Note: the PDK is modified. The flow below ran on ASAP7 with modified .lib files, in which the cells' delays, pin capacitances and power were randomly rescaled. The results are therefore not those of the original ASAP7. The other PDK files (.lef, .gds, wire RC) are unchanged.

$ cat src/rtl/a51_lfsr_core.sv
// A5/1 keystream datapath: three LFSRs driven through key load, frame load,
// majority-clocked mixing and keystream output by external stage-counter flags.
module a51_lfsr_core #(
  parameter int KEY_BITS   = 64,
  parameter int FRAME_BITS = 22,
  parameter int MIX_CYCLES = 100,
  parameter int OUT_BITS   = 128
) (
  input  logic                  C,
  input  logic                  CLR,
  input  logic                  ENABLE,
  input  logic                  STAGEONE,
  input  logic                  STAGETWO,
  input  logic                  STAGETHREE,
  input  logic                  OUTPUTSTAGE,
  input  logic                  DONE,
  input  logic [KEY_BITS-1:0]   KEY,
  input  logic [FRAME_BITS-1:0] FRAME,
  input  logic                  DIN,
  output logic                  DOUT,
  output logic                  DVALID,
  output logic                  KS,
  output logic [7:0]            OCNT
);

  localparam int KCW = $clog2(KEY_BITS + 1);
  localparam int KIW = $clog2(KEY_BITS);
  localparam int FCW = $clog2(FRAME_BITS + 1);
  localparam int FIW = $clog2(FRAME_BITS);
  localparam int MCW = $clog2(MIX_CYCLES + 1);

  typedef enum logic [2:0] {
    PH_IDLE, PH_KEY, PH_FRAME, PH_MIX, PH_OUT, PH_DONE
  } phase_t;

  phase_t         phase;
  logic [18:0]    r1, r1_ld, r1_mj;
  logic [21:0]    r2, r2_ld, r2_mj;
  logic [22:0]    r3, r3_ld, r3_mj;
  logic [KCW-1:0] kidx;
  logic [FCW-1:0] fidx;
  logic [MCW-1:0] midx;
  logic           fb1, fb2, fb3, maj, ld_bit, ks_next;
  logic           key_more, frame_more, mix_more, out_more;

  // Several flags may overlap at stage boundaries; the earliest phase wins.
  always_comb begin
    phase = PH_IDLE;
    if (STAGEONE)         phase = PH_KEY;
    else if (STAGETWO)    phase = PH_FRAME;
    else if (STAGETHREE)  phase = PH_MIX;
    else if (OUTPUTSTAGE) phase = PH_OUT;
    else if (DONE)        phase = PH_DONE;
  end

  assign key_more   = kidx < KCW'(KEY_BITS);
  assign frame_more = fidx < FCW'(FRAME_BITS);
  assign mix_more   = midx < MCW'(MIX_CYCLES);
  assign out_more   = OCNT < 8'(OUT_BITS);

  always_comb begin
    fb1 = r1[13] ^ r1[16] ^ r1[17] ^ r1[18];
    fb2 = r2[20] ^ r2[21];
    fb3 = r3[7] ^ r3[20] ^ r3[21] ^ r3[22];

    ld_bit = 1'b0;
    if (phase == PH_KEY)        ld_bit = KEY[kidx[KIW-1:0]];
    else if (phase == PH_FRAME) ld_bit = FRAME[fidx[FIW-1:0]];

    r1_ld = {r1[17:0], fb1 ^ ld_bit};
    r2_ld = {r2[20:0], fb2 ^ ld_bit};
    r3_ld = {r3[21:0], fb3 ^ ld_bit};

    // Only registers whose clock bit agrees with the majority advance.
    maj   = (r1[8] & r2[10]) | (r1[8] & r3[10]) | (r2[10] & r3[10]);
    r1_mj = (r1[8]  == maj) ? {r1[17:0], fb1} : r1;
    r2_mj = (r2[10] == maj) ? {r2[20:0], fb2} : r2;
    r3_mj = (r3[10] == maj) ? {r3[21:0], fb3} : r3;

    ks_next = r1_mj[18] ^ r2_mj[21] ^ r3_mj[22];
  end

  assign KS = r1[18] ^ r2[21] ^ r3[22];

  always_ff @(posedge C or posedge CLR) begin
    if (CLR) begin
      r1     <= '0;
      r2     <= '0;
      r3     <= '0;
      kidx   <= '0;
      fidx   <= '0;
      midx   <= '0;
      OCNT   <= '0;
      DOUT   <= 1'b0;
      DVALID <= 1'b0;
    end else begin
      DVALID <= 1'b0;
      if (ENABLE) begin
        case (phase)
          PH_KEY: if (key_more) begin
            r1   <= r1_ld;
            r2   <= r2_ld;
            r3   <= r3_ld;
            kidx <= kidx + KCW'(1);
          end
          PH_FRAME: if (frame_more) begin
            r1   <= r1_ld;
            r2   <= r2_ld;
            r3   <= r3_ld;
            fidx <= fidx + FCW'(1);
          end
          PH_MIX: if (mix_more) begin
            r1   <= r1_mj;
            r2   <= r2_mj;
            r3   <= r3_mj;
            midx <= midx + MCW'(1);
          end
          // Keystream comes from the post-clock state, hence ks_next.
          PH_OUT: if (out_more) begin
            r1     <= r1_mj;
            r2     <= r2_mj;
            r3     <= r3_mj;
            DOUT   <= DIN ^ ks_next;
            DVALID <= 1'b1;
            OCNT   <= OCNT + 8'd1;
          end
          default: ;
        endcase
      end
    end
  end

endmodule

$ cat config.mk
export PLATFORM = asap7
export DESIGN_NAME = a51_lfsr_core
export DESIGN_NICKNAME = d
export VERILOG_FILES = /design/src/rtl/a51_lfsr_core.sv
export SDC_FILE = /design/constraint.sdc
export NUM_CORES = 1
export LEC_CHECK = 0
export BC_NLDM_LIB_FILES = /design/modified/asap7sc7p5t_AO_RVT_FF_nldm_211120.lib /design/modified/asap7sc7p5t_INVBUF_RVT_FF_nldm_220122.lib /design/modified/asap7sc7p5t_OA_RVT_FF_nldm_211120.lib /design/modified/asap7sc7p5t_SIMPLE_RVT_FF_nldm_211120.lib /design/modified/asap7sc7p5t_SEQ_RVT_FF_nldm_220123.lib
export BUFFER_PORTS_ARGS = -buffer_cell BUFx2_ASAP7_75t_R
export CAP_MARGIN = 20
export CORE_ASPECT_RATIO = 0.7
export CORE_MARGIN = 1
export CORE_UTILIZATION = 27
export CORNER = BC
export CTS_CLUSTER_SIZE = 30
export DETAILED_ROUTE_END_ITERATION = 7
export REMOVE_ABC_BUFFERS = 1
export SETUP_SLACK_MARGIN = 5.0
export SLEW_MARGIN = 40
export SYNTH_ARGS = -nofsm -noshare
export SYNTH_HDL_FRONTEND = slang
export SYNTH_SLANG_ARGS = --single-unit
$ cat constraint.sdc
# times in ps, capacitances in fF
create_clock -name C -period 270 [get_ports C]
set_clock_uncertainty 20 [all_clocks]
set_input_delay 27 -clock C [delete_from_list [all_inputs] [get_ports C]]
set_output_delay 27 -clock C [all_outputs]
set_load 5 [all_outputs]
$ cat asap7_excerpts/config.mk
# From asap7/config.mk (excerpt)
# A value set with ?= is a default, which the design's own settings replace.
export DONT_USE_CELLS          = *x1p*_ASAP7* *xp*_ASAP7*
export DONT_USE_CELLS          += SDF* ICG*
export IO_PLACER_H             ?= M4
export IO_PLACER_V             ?= M5
export MIN_ROUTING_LAYER       ?= M2
export MIN_CLK_ROUTING_LAYER   ?= M4
export MAX_ROUTING_LAYER       ?= M7
$ cat asap7_excerpts/tech.lef
# From asap7/lef/asap7_tech_1x_201209.lef (excerpt)
LAYER M2
  TYPE ROUTING ;
  DIRECTION HORIZONTAL ;
  WIDTH 0.018 ;
  PITCH 0.045 0.036 ;
END M2
LAYER M3
  TYPE ROUTING ;
  DIRECTION VERTICAL ;
  PITCH 0.036 ;
  WIDTH 0.018 ;
END M3
LAYER M4
  TYPE ROUTING ;
  DIRECTION HORIZONTAL ;
  PITCH 0.048 ;
  WIDTH 0.024 ;
END M4
LAYER M5
  TYPE ROUTING ;
  DIRECTION VERTICAL ;
  PITCH 0.048 ;
  WIDTH 0.024 ;
END M5
LAYER M6
  TYPE ROUTING ;
  DIRECTION HORIZONTAL ;
  PITCH 0.064 ;
  WIDTH 0.032 ;
END M6
LAYER M7
  TYPE ROUTING ;
  DIRECTION VERTICAL ;
  PITCH 0.064 ;
  WIDTH 0.032 ;
  TYPE ROUTING ;
  DIRECTION VERTICAL ;
END M7
# From asap7/lef/asap7sc7p5t_28_R_1x_220121a.lef (excerpt)
SITE asap7sc7p5t
  CLASS CORE ;
  SIZE 0.054 BY 0.270 ;
END asap7sc7p5t
$ cat asap7_excerpts/setRC.tcl
# From asap7/setRC.tcl (excerpt)
# Resistance in kohm and capacitance in fF, per um of wire. Final timing uses extracted values instead.
set_layer_rc -layer M2 -resistance 4.62311E-02 -capacitance 1.84542E-01
set_layer_rc -layer M3 -resistance 3.63251E-02 -capacitance 1.53955E-01
set_layer_rc -layer M4 -resistance 2.03083E-02 -capacitance 1.89434E-01
set_layer_rc -layer M5 -resistance 1.93005E-02 -capacitance 1.71593E-01
set_layer_rc -layer M6 -resistance 1.18619E-02 -capacitance 1.76146E-01
set_layer_rc -layer M7 -resistance 1.25311E-02 -capacitance 1.47030E-01
set_wire_rc -signal -resistance 3.23151E-02 -capacitance 1.73323E-01
set_wire_rc -clock -resistance 5.13971E-02 -capacitance 1.44549E-01
$ cat asap7_excerpts/modified/cells.lib
/* Modified .lib (not the original ASAP7 values) */
/* Excerpt of the modified library that the flow read. Cells: for some kinds of gate, the type with
   the most instances after synthesis of the first run. Some cells of the worst setup path after
   synthesis of the first run are included. Some of that path's arcs have their delay table, with
   only the index points near the path's slews and loads. Where several tables fit an arc's edges,
   the slowest sets its delay; tables that set no delay on this path are left out. The other tables
   are samples, cut to their first index points. All files have the units and conditions of the
   first. Other cells, attributes and tables are omitted. */
/* /design/modified/asap7sc7p5t_AO_RVT_FF_nldm_211120.lib (modified) */
library (asap7sc7p5t_AO_RVT_FF_nldm_211120) {
  delay_model : table_lookup;
  capacitive_load_unit (1,ff);
  leakage_power_unit : "1pW";
  time_unit : "1ps";
  voltage_unit : "1V";
  nom_voltage : 0.77;
  lu_table_template (delay_template_7x7_x1) {
    variable_1 : input_net_transition;
    variable_2 : total_output_net_capacitance;
  }
  power_lut_template (power_template_7x7_x1) {
    variable_1 : input_transition_time;
    variable_2 : total_output_net_capacitance;
  }
  cell (AO221x1_ASAP7_75t_R) {
    area : 0.1458;
    pin (Y) {
      direction : output;
      function : "(A1 * A2) + (B1 * B2) + (C)";
      timing () {
        related_pin : "B2";
        timing_sense : positive_unate;
        timing_type : combinational;
        when : "(A1 * !A2 * B1 * !C)";
        cell_rise (delay_template_7x7_x1) {
          index_1 ("10, 20, 40");
          index_2 ("1.44, 2.88");
          values ( \
            "22.0805, 26.9402", \
            "23.9773, 28.8752", \
            "26.9372, 31.8922" \
          );
        }
      }
    }
    pin (A1) {
      direction : input;
      capacitance : 0.760377;
      rise_capacitance : 0.749476;
      fall_capacitance : 0.760377;
    }
    pin (A2) {
      direction : input;
      capacitance : 0.710807;
      rise_capacitance : 0.706684;
      fall_capacitance : 0.710807;
    }
    pin (B1) {
      direction : input;
      capacitance : 0.827131;
      rise_capacitance : 0.82711;
      fall_capacitance : 0.827131;
    }
    pin (B2) {
      direction : input;
      capacitance : 0.7795;
      rise_capacitance : 0.7795;
      fall_capacitance : 0.772141;
    }
    pin (C) {
      direction : input;
      capacitance : 0.774897;
      rise_capacitance : 0.763698;
      fall_capacitance : 0.774897;
    }
  }
  cell (AOI21x1_ASAP7_75t_R) {
    area : 0.11664;
    leakage_power () {
      value : 87.256;
    }
    pin (Y) {
      direction : output;
      function : "(!A1 * !B) + (!A2 * !B)";
      internal_power () {
        related_pin : "B";
        when : "(!A1 * !A2)";
        rise_power (power_template_7x7_x1) {
          index_1 ("5, 10, 20");
          index_2 ("0.36, 0.72, 1.44");
          values ( \
            "0.191632, 0.194453, 0.197386", \
            "0.188407, 0.189972, 0.192734", \
            "0.190912, 0.191472, 0.192476" \
          );
        }
      }
    }
    pin (A1) {
      direction : input;
      capacitance : 1.7977;
      rise_capacitance : 1.77376;
      fall_capacitance : 1.7977;
    }
    pin (A2) {
      direction : input;
      capacitance : 1.58017;
      rise_capacitance : 1.57882;
      fall_capacitance : 1.58017;
    }
    pin (B) {
      direction : input;
      capacitance : 1.80035;
      rise_capacitance : 1.80035;
      fall_capacitance : 1.79674;
    }
  }
}
/* /design/modified/asap7sc7p5t_INVBUF_RVT_FF_nldm_220122.lib (modified) */
library (asap7sc7p5t_INVBUF_RVT_FF_nldm_211120) {
  lu_table_template (delay_template_7x7_x1) {
    variable_1 : input_net_transition;
    variable_2 : total_output_net_capacitance;
  }
  cell (BUFx12f_ASAP7_75t_R) {
    area : 0.26244;
    pin (Y) {
      direction : output;
      function : "A";
      timing () {
        related_pin : "A";
        timing_sense : positive_unate;
        timing_type : combinational;
        cell_fall (delay_template_7x7_x1) {
          index_1 ("5, 10, 20");
          index_2 ("5.76, 11.52, 23.04");
          values ( \
            "10.1692, 11.6191, 14.0382", \
            "11.4995, 12.9505, 15.388", \
            "13.9977, 15.4599, 17.9118" \
          );
        }
      }
    }
    pin (A) {
      direction : input;
      capacitance : 2.65379;
      rise_capacitance : 2.65379;
      fall_capacitance : 2.64885;
    }
  }
  cell (BUFx2_ASAP7_75t_R) {
    area : 0.0729;
    leakage_power () {
      value : 86.9786;
    }
    pin (Y) {
      direction : output;
      function : "A";
    }
    pin (A) {
      direction : input;
      capacitance : 0.588583;
      rise_capacitance : 0.588583;
      fall_capacitance : 0.58824;
    }
  }
  cell (INVx1_ASAP7_75t_R) {
    area : 0.04374;
    leakage_power () {
      value : 36.8563;
    }
    pin (Y) {
      direction : output;
      function : "!A";
      timing () {
        related_pin : "A";
        timing_sense : negative_unate;
        timing_type : combinational;
        cell_rise (delay_template_7x7_x1) {
          index_1 ("5, 10, 20");
          index_2 ("0.72, 1.44");
          values ( \
            "3.91253, 5.40021", \
            "5.02593, 6.66703", \
            "6.60162, 8.7815" \
          );
        }
      }
    }
    pin (A) {
      direction : input;
      capacitance : 0.909342;
      rise_capacitance : 0.909292;
      fall_capacitance : 0.909342;
    }
  }
}
/* /design/modified/asap7sc7p5t_OA_RVT_FF_nldm_211120.lib (modified) */
library (asap7sc7p5t_OA_RVT_FF_nldm_211120) {
  lu_table_template (delay_template_7x7_x1) {
    variable_1 : input_net_transition;
    variable_2 : total_output_net_capacitance;
  }
  cell (OA211x2_ASAP7_75t_R) {
    area : 0.11664;
    leakage_power () {
      value : 95.5869;
    }
    pin (Y) {
      direction : output;
      function : "(A1 * B * C) + (A2 * B * C)";
      timing () {
        related_pin : "A1";
        timing_sense : positive_unate;
        timing_type : combinational;
        cell_fall (delay_template_7x7_x1) {
          index_1 ("5, 10");
          index_2 ("1.44, 2.88");
          values ( \
            "18.3222, 20.6053", \
            "19.1732, 21.4674" \
          );
        }
      }
    }
    pin (A1) {
      direction : input;
      capacitance : 0.568224;
      rise_capacitance : 0.563471;
      fall_capacitance : 0.568224;
    }
    pin (A2) {
      direction : input;
      capacitance : 0.59894;
      rise_capacitance : 0.59857;
      fall_capacitance : 0.59894;
    }
    pin (B) {
      direction : input;
      capacitance : 0.458868;
      rise_capacitance : 0.458868;
      fall_capacitance : 0.451806;
    }
    pin (C) {
      direction : input;
      capacitance : 0.469624;
      rise_capacitance : 0.469624;
      fall_capacitance : 0.461099;
    }
  }
  cell (OA21x2_ASAP7_75t_R) {
    area : 0.10206;
    pin (Y) {
      direction : output;
      function : "(A1 * B) + (A2 * B)";
      timing () {
        related_pin : "A2";
        timing_sense : positive_unate;
        timing_type : combinational;
        cell_rise (delay_template_7x7_x1) {
          index_1 ("20, 40, 80");
          index_2 ("1.44, 2.88");
          values ( \
            "15.8414, 17.918", \
            "18.8999, 21.0306", \
            "22.9509, 25.1169" \
          );
        }
      }
    }
    pin (A1) {
      direction : input;
      capacitance : 0.649275;
      rise_capacitance : 0.640626;
      fall_capacitance : 0.649275;
    }
    pin (A2) {
      direction : input;
      capacitance : 0.680915;
      rise_capacitance : 0.680915;
      fall_capacitance : 0.680842;
    }
    pin (B) {
      direction : input;
      capacitance : 0.668137;
      rise_capacitance : 0.668137;
      fall_capacitance : 0.660715;
    }
  }
  cell (OA31x2_ASAP7_75t_R) {
    area : 0.2187;
    pin (Y) {
      direction : output;
      function : "(A1 * B1) + (A2 * B1) + (A3 * B1)";
      timing () {
        related_pin : "A2";
        timing_sense : positive_unate;
        timing_type : combinational;
        cell_rise (delay_template_7x7_x1) {
          index_1 ("5, 10");
          index_2 ("1.44, 2.88");
          values ( \
            "15.9743, 18.2133", \
            "17.0209, 19.2701" \
          );
        }
      }
    }
    pin (A1) {
      direction : input;
      capacitance : 1.0257;
      rise_capacitance : 1.00667;
      fall_capacitance : 1.0257;
    }
    pin (A2) {
      direction : input;
      capacitance : 1.03022;
      rise_capacitance : 1.01352;
      fall_capacitance : 1.03022;
    }
    pin (A3) {
      direction : input;
      capacitance : 1.21662;
      rise_capacitance : 1.21662;
      fall_capacitance : 1.21496;
    }
    pin (B1) {
      direction : input;
      capacitance : 0.583972;
      rise_capacitance : 0.583972;
      fall_capacitance : 0.576072;
    }
  }
}
/* /design/modified/asap7sc7p5t_SIMPLE_RVT_FF_nldm_211120.lib (modified) */
library (asap7sc7p5t_SIMPLE_RVT_FF_nldm_250407) {
  lu_table_template (delay_template_7x7) {
    variable_1 : input_net_transition;
    variable_2 : total_output_net_capacitance;
  }
  power_lut_template (power_template_7x7) {
    variable_1 : input_transition_time;
    variable_2 : total_output_net_capacitance;
  }
  cell (AND3x1_ASAP7_75t_R) {
    area : 0.08748;
    cell_leakage_power : 70.2857;
    leakage_power () {
      value : 70.2857;
    }
    pin (Y) {
      direction : output;
      function : "(A * B * C)";
    }
    pin (A) {
      direction : input;
      capacitance : 0.914651;
      rise_capacitance : 0.913391;
      fall_capacitance : 0.914651;
    }
    pin (B) {
      direction : input;
      capacitance : 0.857426;
      rise_capacitance : 0.857426;
      fall_capacitance : 0.841786;
    }
    pin (C) {
      direction : input;
      capacitance : 0.903584;
      rise_capacitance : 0.903584;
      fall_capacitance : 0.886869;
    }
  }
  cell (AND5x2_ASAP7_75t_R) {
    area : 0.2916;
    pin (Y) {
      direction : output;
      function : "(A * B * C * D * E)";
      timing () {
        related_pin : "D";
        timing_sense : positive_unate;
        timing_type : combinational;
        cell_rise (delay_template_7x7) {
          index_1 ("5, 10, 20");
          index_2 ("5.76, 11.52, 23.04");
          values ( \
            "39.6301, 49.7074, 67.6462", \
            "40.7598, 50.8287, 68.7921", \
            "42.5262, 52.5983, 70.5638" \
          );
        }
      }
    }
    pin (A) {
      direction : input;
      capacitance : 1.52128;
      rise_capacitance : 1.51659;
      fall_capacitance : 1.52128;
    }
    pin (B) {
      direction : input;
      capacitance : 1.45404;
      rise_capacitance : 1.45404;
      fall_capacitance : 1.41063;
    }
    pin (C) {
      direction : input;
      capacitance : 1.49855;
      rise_capacitance : 1.49855;
      fall_capacitance : 1.45475;
    }
    pin (D) {
      direction : input;
      capacitance : 1.45193;
      rise_capacitance : 1.45193;
      fall_capacitance : 1.40315;
    }
    pin (E) {
      direction : input;
      capacitance : 1.43552;
      rise_capacitance : 1.43552;
      fall_capacitance : 1.38669;
    }
  }
  cell (NAND2x1_ASAP7_75t_R) {
    area : 0.08748;
    cell_leakage_power : 52.5764;
    leakage_power () {
      value : 52.5764;
    }
    pin (Y) {
      direction : output;
      function : "(!A) + (!B)";
      timing () {
        related_pin : "A";
        timing_sense : negative_unate;
        timing_type : combinational;
        cell_rise (delay_template_7x7) {
          index_1 ("5, 10, 20");
          index_2 ("0.72, 1.44, 2.88");
          values ( \
            "8.76308, 11.0256, 15.4237", \
            "10.6152, 12.8913, 17.3193", \
            "13.8926, 16.6007, 21.2033" \
          );
        }
      }
      internal_power () {
        related_pin : "B";
        rise_power (power_template_7x7) {
          index_1 ("5, 10, 20");
          index_2 ("0.72, 1.44");
          values ( \
            "0.165755, 0.181224", \
            "0.151178, 0.164599", \
            "0.146025, 0.154054" \
          );
        }
      }
    }
    pin (A) {
      direction : input;
      capacitance : 1.46741;
      rise_capacitance : 1.46741;
      fall_capacitance : 1.42162;
    }
    pin (B) {
      direction : input;
      capacitance : 1.46955;
      rise_capacitance : 1.46736;
      fall_capacitance : 1.46955;
    }
  }
  cell (NOR2x1_ASAP7_75t_R) {
    area : 0.08748;
    cell_leakage_power : 50.0015;
    leakage_power () {
      value : 50.0015;
    }
    pin (Y) {
      direction : output;
      function : "(!A * !B)";
      timing () {
        related_pin : "A";
        timing_sense : negative_unate;
        timing_type : combinational;
        cell_rise (delay_template_7x7) {
          index_1 ("5, 10, 20");
          index_2 ("0.72, 1.44");
          values ( \
            "6.45256, 8.24906", \
            "7.61158, 9.46542", \
            "9.10477, 11.3151" \
          );
        }
      }
    }
    pin (A) {
      direction : input;
      capacitance : 1.53611;
      rise_capacitance : 1.48438;
      fall_capacitance : 1.53611;
    }
    pin (B) {
      direction : input;
      capacitance : 1.55691;
      rise_capacitance : 1.55691;
      fall_capacitance : 1.55414;
    }
  }
  cell (OR3x1_ASAP7_75t_R) {
    area : 0.08748;
    cell_leakage_power : 70.6225;
    leakage_power () {
      value : 70.6225;
    }
    pin (Y) {
      direction : output;
      function : "(A) + (B) + (C)";
      timing () {
        related_pin : "A";
        timing_sense : positive_unate;
        timing_type : combinational;
        cell_rise (delay_template_7x7) {
          index_1 ("5, 10");
          index_2 ("0.72, 1.44, 2.88");
          values ( \
            "7.78871, 9.41156, 12.4533", \
            "8.88592, 10.5108, 13.5584" \
          );
        }
      }
    }
    pin (A) {
      direction : input;
      capacitance : 0.738675;
      rise_capacitance : 0.738675;
      fall_capacitance : 0.737288;
    }
    pin (B) {
      direction : input;
      capacitance : 0.692901;
      rise_capacitance : 0.67965;
      fall_capacitance : 0.692901;
    }
    pin (C) {
      direction : input;
      capacitance : 0.730283;
      rise_capacitance : 0.715474;
      fall_capacitance : 0.730283;
    }
  }
  cell (TIEHIx1_ASAP7_75t_R) {
    area : 0.04374;
    cell_leakage_power : 0.735119;
    leakage_power () {
      value : 0.735119;
    }
    pin (H) {
      direction : output;
      function : "1";
    }
  }
  cell (XNOR2x2_ASAP7_75t_R) {
    area : 0.16038;
    cell_leakage_power : 95.7063;
    leakage_power () {
      value : 95.7063;
    }
    pin (Y) {
      direction : output;
      function : "(A * B) + (!A * !B)";
      timing () {
        related_pin : "A";
        timing_sense : non_unate;
        timing_type : combinational;
        cell_rise (delay_template_7x7) {
          index_1 ("5, 10, 20");
          index_2 ("1.44, 2.88, 5.76");
          values ( \
            "22.1868, 24.6129, 28.9686", \
            "23.423, 25.8549, 30.2063", \
            "25.5868, 28.0156, 32.3782" \
          );
        }
      }
    }
    pin (A) {
      direction : input;
      capacitance : 1.07142;
      rise_capacitance : 1.06507;
      fall_capacitance : 1.07142;
    }
    pin (B) {
      direction : input;
      capacitance : 1.0042;
      rise_capacitance : 1.0042;
      fall_capacitance : 0.909035;
    }
  }
}
/* /design/modified/asap7sc7p5t_SEQ_RVT_FF_nldm_220123.lib (modified) */
library (asap7sc7p5t_SEQ_RVT_FF_nldm_220123) {
  lu_table_template (delay_template_7x7) {
    variable_1 : input_net_transition;
    variable_2 : total_output_net_capacitance;
  }
  power_lut_template (passive_power_template_7x1) {
    variable_1 : input_transition_time;
  }
  cell (DFFASRHQNx1_ASAP7_75t_R) {
    area : 0.37908;
    leakage_power () {
      value : 224.992;
    }
    pin (QN) {
      direction : output;
      function : "IQN";
      timing () {
        related_pin : "CLK";
        timing_sense : non_unate;
        timing_type : rising_edge;
        cell_fall (delay_template_7x7) {
          index_1 ("5, 10");
          index_2 ("0.72, 1.44");
          values ( \
            "28.4875, 31.5437", \
            "29.6826, 32.7428" \
          );
        }
      }
    }
    pin (CLK) {
      direction : input;
      capacitance : 0.623908;
      rise_capacitance : 0.623908;
      fall_capacitance : 0.623668;
      internal_power () {
        when : "(!D * !RESETN * !SETN * !QN)";
        rise_power (passive_power_template_7x1) {
          index_1 ("5, 10");
          values ( \
            "0.244185, 0.240652" \
          );
        }
      }
    }
    pin (D) {
      direction : input;
      capacitance : 0.773052;
      rise_capacitance : 0.773052;
      fall_capacitance : 0.769434;
    }
    pin (RESETN) {
      direction : input;
      capacitance : 0.995607;
      rise_capacitance : 0.995607;
      fall_capacitance : 0.992376;
    }
    pin (SETN) {
      direction : input;
      capacitance : 1.44393;
      rise_capacitance : 1.44102;
      fall_capacitance : 1.44393;
    }
    ff (IQN,IQNN) {
      clear : "!SETN";
      clocked_on : "CLK";
      next_state : "!D";
      preset : "!RESETN";
    }
  }
}
(results with the modified .lib)
======== Cells and area after synthesis of the first run, for the excerpt's cell types ========
cells by type
  cell                           number  total area (µm²)
  DFFASRHQNx1                    93      35.254
  INVx1                          60      2.624
  AOI21x1                        57      6.648
  NAND2x1                        52      4.549
  AND3x1                         43      3.762
  OA211x2                        32      3.732
  BUFx2                          23      1.677
  XNOR2x2                        18      2.887
  OA21x2                         16      1.633
  OR3x1                          14      1.225
  AO221x1                        5       0.729
  NOR2x1                         4       0.350
  OA31x2                         3       0.656
  BUFx12f                        2       0.525
  AND5x2                         1       0.292
  TIEHIx1                        1       0.044
  types not in the excerpt (16)  149     16.300
  total                          573     82.887

======== Cell delays on the worst setup path before layout of the first run ========
OpenSTA, ideal clock, no wires.
launch
  path kind ............................... reg-to-reg
  clock arrival at the launching flip-flop .. 0.0 ps
arc by arc
  cell         arc        transitions   input slew (ps)  fanout  load capacitance (fF)  arc delay (ps)
  DFFASRHQNx1  CLK -> QN  rise -> fall  0.0              1       1.36                   30.0
  BUFx6f       A -> Y     fall -> fall  14.4             10      12.82                  16.3
  BUFx12f      A -> Y     fall -> fall  12.0             10      10.23                  13.1
  BUFx6f       A -> Y     fall -> fall  7.3              10      5.68                   11.6
  OA211x2      A1 -> Y    fall -> fall  6.8              1       1.41                   18.6
  AOI211x1     B -> Y     fall -> rise  9.2              1       0.78                   11.5
  AO221x1      B2 -> Y    rise -> rise  16.4             1       1.45                   23.3
  AND5x2       D -> Y     rise -> rise  15.2             6       7.68                   45.0
  OA21x2       A2 -> Y    rise -> rise  33.6             1       1.01                   17.3
  OA31x2       A2 -> Y    rise -> rise  6.6              1       0.77                   15.3
at the end point
  arrival ................................. 202.1 ps
  data required time ...................... 238.5 ps
  setup slack ............................. 36.5 ps

(results with the modified .lib)
==> results of run 1 <==
[cell usage in the layout, fill, tap and decap left out, drive strengths merged, types with 12 or more instances in the layout]
cell and count:
TIEHI 93, OR2 12, DFFASRHQN 93, OR3 14
OA211 32, OA21 16, AND2 39, AOI21 57
AND3 43, OAI21 27, INV 67, XNOR2 18
AO21 22, NAND2 52, BUF 149
[synth_stat cells]
cell         number
TIEHIx1           1
INVx2             2
XOR2x2           11
AND4x1            1
AOI211x1          4
OA31x2            3
NOR2x1            4
NOR3x1            3
XNOR2x2          18
BUFx3            11
OR4x1             3
BUFx2            23
BUFx12f           2
AO21x1           22
OAI21x1          27
INVx1            60
AO221x1           5
AND2x2           39
OA221x2           5
OA211x2          32
DFFASRHQNx1      93
OA21x2           16
OR2x2            12
AND5x2            1
AND3x1           43
BUFx4f            3
OR3x1            14
AO32x1            1
AOI21x1          57
OR5x1             1
NAND2x1          52
BUFx6f            4
[how the worst min path moves through the flow]
stage          cells after the start  startpoint  slack, ps  endpoint
2_1_floorplan                      1     midx[6]          8   midx[6]
3_3_place_gp                       1     midx[6]          9   midx[6]
3_5_place_dp                       1     midx[6]          9   midx[6]
4_1_cts                            3    STAGETWO          4   OCNT[0]
5_1_grt                            3    STAGETWO          3   OCNT[0]
6_report                           4         CLR          2    r1[10]
[registers in the layout, indices dropped and copies added (netlist names)]
name,count
DOUT,1
r2,22
OCNT,8
midx,7
fidx,5
r1,19
kidx,7
DVALID,1
r3,23
[power breakdown]
| group | internal (mW) | switching, mW |
|---|---|---|
| logic | 0.173 | 0.230 |
| clock network | 0.0810 | 0.220 |
| registers | 0.441 | 0.109 |
[kinds of logic (layout without fill, tap and decap cells)]
group                     after synthesis  after routing  share of synthesized area, %
buffers and inverters                 105            216                          8.25
and+or+nand+nor                       173            173                          18.9
other                                   1             93                        0.0528
xor gates and xnor gates               29             29                          5.61
AOI/OAI and AO/OA                     172            172                          24.7
DFF                                    93             93                          42.5
[worst reg2reg max path, stage delays in order, from the launching register on]
cell	delay, ps
DFFASRHQNx1	37
BUFx6f	17
BUFx6f	26
NAND2x1	13
OA211x2	22
OAI21x1	8
AO221x1	26
AND5x2	43
BUFx3	20
NOR3x1	11
OA31x2	15
[cell type report]
cell class	instances	share of cell area (%)
clock buffers	11	1.23
inverters	62	2.81
clock inverters	5	0.414
repair buffers	138	11.2
flip-flops and latches	93	35.8
multi-input cells	374	41.3
tie cells	93	4.13
well taps	106	3.14
[repair_timing]
action | 4_1_cts | 5_1_grt
hold endpoints to repair | 30 | 0
setup buffers | 0 | 1
hold buffers | 4 | 0
endpoints found under the setup margin | 0 | 4
resized for setup | 0 | 2
[stage by stage]
step	util (%)	worst slack, ps	instance area (um2)	setup TNS, ps
after CTS	32.9	5.98	98.5	0
after detailed placement	32.3	9.24	96.6	0
after floorplan	-	-253	82.8	-12655
final	33.0	10.1	98.6	0
after global routing	33.0	6.15	98.6	0
after global placement	32.3	10.4	96.6	0
[metal layers]
layer  part of all wire (%)  up-vias  wire length [um]  global-route usage [%]
M2                       44     3172               713                    13.2
M6                        0        0                 0                       0
M1                        -     2226                 -                       -
M5                      4.0        0                65                    1.59
M4                      8.9       78               143                    2.54
M7                        0        -                 0                       0
M3                       43      254               684                    8.85
==> metrics.txt, run 1 <==
Worst EP required=289 ps; vias=5730; most used cell, CP=BUFx6f; Nets=866; Routed Antenna Nets=0; final hold violation count=0; H-Tree Depth=3; Worst Max-Slew Pin Slew=106 ps; RSZ-0062 raised after global routing=false; DRC Markers=0; post-synthesis cell count=573; Worst setup EP type=flip-flop; Max Cap Viol=0; min cycle time layout=260 ps; WS Path Type=flip-flop to flip-flop; Max FO, Critical Path=20; Num CTS Buffers=9; Arrival @ worst endpoint=279 ps; Max Root-Sink Buffers=2; reg2reg path depth=10; Startpoint Class=flip-flop; number of buffers added on ports=104; Die Footprint=382 um2; final wirelength=1610 um; Clk Latency, worst-skew pair=44 ps; fin crit share=96.3%; PwrDens=12700 nW/um2; worst hold path type=input pin to asynchronous set/reset pin; # IOs=106; static leakage=57.4 nW; CTS tree=done; max-slew violations=0; Netlist cell types=32; total track usage=5.28%; Area Overhead vs Synth=18.9%; vias in the first global route=5508; post-synthesis sequential area ratio=42.5%; global route overflow=0; post-DR vias/cell=6.50; Die H=16.7 um; reg2reg start=kidx[0]; # diodes=0; #FFs+latches synth=93; hpwl dp=1250 um; Starting DRT DRC Count=154; Placed Cells=861; CP peak stage delay=43 ps; core area=299 um2; Tot Pwr=1.25 mW; worst setup path end=r1[0]; cell depth of the worst setup path=10; relative slew slack=66.7%; Pre-antenna DRT Iters=3; Sink Count=93; CP Cell Sequence=BUFx6f, BUFx6f, NAND2x1, OA211x2, OAI21x1, AO221x1, AND5x2, BUFx3, NOR3x1, OA31x2; Storage cell area=35.3 um2; Non-Filler Instances=882; outcome=complete, no violations; Hold WS=2.31 ps; Top Family by Delay on Critical Path=compound AO/OA/AOI/OAI gates; worst vdd ir=4.29 mV; YS warnings=1; DIE WIDTH=22.9 um; Fmax=3850 MHz; mapped cell area=82.9 um2; initial core utilization=27.7%; crit path from=kidx[0]; Worst R2R End=r1[0]; R2R setup slack=10 ps; CP max stage cell=AND5x2; # rows=53; Worst-path clk slew=20 ps; Buf/Inv on CP=3; routed len/inst=1.82 um; first-pass GRT wire length=2640 um; post-synth top area cell=DFFASRHQNx1; fill count=1429; CTS root buf=BUFx4; Final setup viols=0; Syn Area/Cell=0.145 um2; Area contributors post-synth=DFFASRHQNx1, AOI21x1, NAND2x1; largest net degree at the start of global routing=33; top-area cell type share of the netlist area=42.5%; share of layout cells above drive strength 1=38.0%; GPL Wtd Cong=0.541; multi-input logic area=40.8 um2
(Power assumes the default switching activity.)
==> run 2: changes to the inputs <==
--- a/config.mk
+++ b/config.mk
@@ -14,6 +14,7 @@
 export CORNER = BC
 export CTS_CLUSTER_SIZE = 30
 export DETAILED_ROUTE_END_ITERATION = 7
+export RECOVER_POWER = 100
 export REMOVE_ABC_BUFFERS = 1
 export SETUP_SLACK_MARGIN = 5.0
 export SLEW_MARGIN = 40
==> constraint.sdc (replaced) <==
# times in ps, capacitances in fF
create_clock -name C -period 270 [get_ports C]
set_clock_uncertainty 20 [all_clocks]
set_input_delay 54 -clock C [delete_from_list [all_inputs] [get_ports C]]
set_output_delay 54 -clock C [all_outputs]
set_load 5 [all_outputs]
(results with the modified .lib)
==> run 2 against run 1 <==
  * Final area down 0.95%
  * Clock power decreased by 2%
  * Combinational power fell by 2%
  * Die area stayed put
  * Critical path type unchanged
  * Largest power group unchanged
==> metrics.txt, run 2 (synthesis gave the netlist of run 1 again) <==
routed len/inst=1.78 um; Area Overhead vs Synth=17.8%; multi-input logic area=40.8 um2; reg2reg path depth=6; cell depth of the worst setup path=6; WS Path Type=flip-flop to flip-flop; first-pass GRT wire length=2560 um; final hold violation count=0; max FFs per register=23; biggest regs=r3: 23 flops, r2: 22 flops, r1: 19 flops; Hold Startpoint=midx[6]; Max Cap Viol=0; number of hold buffers added after cts=0; Max Root-Sink Buffers=2; Buf/Inv on CP=2; worst vdd ir=4.29 mV; Arrival @ worst endpoint=270 ps; H-Tree Depth=3; # IOs=106; Flop pwr share=44.4%; DRC Markers=0; vias in the first global route=5274; Largest Register=r3; Worst setup EP type=flip-flop; Hold Path Stages=1; Routed Antenna Nets=0; Sink Count=93; post-DR vias/cell=6.43; GPL Wtd Cong=0.551; R2R setup slack=13 ps; grt M4 use=2.34%; CP max stage cell=DFFASRHQNx1; Tot Pwr=1.24 mW; Net Switching=0.560 mW; Clk Latency, worst-skew pair=43 ps; Die H=16.7 um; Min-Delay Endpoint=midx[6]; Worst EP required=282 ps; CTS tree=done; WL M4=124 um; min cycle time layout=257 ps; M3 WL=657 um; post-route design area=97.7 um2; core area=299 um2; setup tns final=0 ps; reg2reg start=r3[10]; Num CTS Buffers=9; Comb pwr share=31.8%; Starting DRT DRC Count=164; fin crit share=95.3%; DIE WIDTH=22.9 um; final wirelength=1560 um; share of layout cells above drive strength 1=37.3%; number of buffers added on ports=104; global route overflow=0; static leakage=56.2 nW; Hold WS=9.44 ps; Max FO, Critical Path=25; Storage cell area=35.3 um2; largest net degree at the start of global routing=32; worst hold path type=flip-flop to flip-flop; fill count=1454; Fmax=3880 MHz; Worst R2R End=r2[11]; clock share of power=23.8%; # diodes=0; max-slew violations=0; M3 Usage GRT=8.33%; relative slew slack=44.8%; PwrDens=12700 nW/um2; vias=5634; M2 Track Usage GR=13.2%; CP peak stage delay=64 ps; Startpoint Class=flip-flop; M2 WL=705 um; Top Family by Delay on Critical Path=buffers and inverters; Pre-antenna DRT Iters=3; Nets=860; placed instance area=96.4 um2; CP Cell Sequence=INVx1, OR3x1, AO21x1, NAND2x1, BUFx2, OA21x2; Worst-path clk slew=20 ps; Die Footprint=382 um2; Final setup viols=0; hpwl dp=1210 um; GRT Max-Usage Layer=M2; total track usage=5.15%; Worst Max-Slew Pin Slew=177 ps; outcome=complete, no violations; RSZ-0062 raised after global routing=false; internal power=0.685 mW; # rows=53; most common cell after layout, fill and taps aside=BUFx2; CTS root buf=BUFx4; most frequent cells in the layout=BUFx2, DFFASRHQNx1, TIEHIx1; initial core utilization=27.7%; Sw Share=45.0%
==> run 2: power by group through the flow <==
| stage | clock (mW) | combinational (mW) | sequential (mW) |
|---|---|---|---|
| 2_1_floorplan | 0 | 0.322 | 0.560 |
| 3_3_place_gp | 0 | 0.397 | 0.563 |
| 3_5_place_dp | 0 | 0.400 | 0.562 |
| 4_1_cts | 0.303 | 0.400 | 0.553 |
| 5_1_grt | 0.317 | 0.418 | 0.560 |
| 6_report | 0.296 | 0.396 | 0.552 |
==> run 2: final cells by class <==
type                    instances  area share, %
tie cells                      93           4.17
clock inverters                 6          0.537
clock buffers                  10           1.05
multi-input cells             374           41.7
well taps                     106           3.17
repair buffers                132           10.4
inverters                      62           2.82
flip-flops and latches         93           36.1
==> run 2: how the worst max path moves through the flow <==
stage	end	slack, ps	start
after floorplan	r3[0]	-253	fidx[1]
after global placement	r1[0]	14	KEY[34]
after detailed placement	r3[0]	13	KEY[34]
after CTS	r1[0]	12	kidx[0]
after global routing	r2[0]	5	r3[10]
final	r2[11]	13	r3[10]
==> run 2: routing by layer <==
metal  vias to the layer above  part of all wire, %
M1                        2214                    -
M2                        3104                   45
M3                         239                   42
M4                          77                  8.0
M5                           0                  4.4
M6                           0                    0
M7                           -                    0
==> run 2: metrics by stage <==
stage / cells / utilization [%] / setup slack (ps)
6_report: 876 / 32.7 / 12.6
5_1_grt: 876 / 32.7 / 4.58
4_1_cts: 876 / 32.7 / 11.7
3_5_place_dp: 860 / 32.2 / 12.8
3_3_place_gp: 860 / 32.2 / 13.9
2_1_floorplan: 622 / - / -253
==> run 2: repair_timing <==
action	4_1_cts	5_1_grt
gates resized for setup	0	1
setup endpoints to repair	0	1
setup buffers	0	0
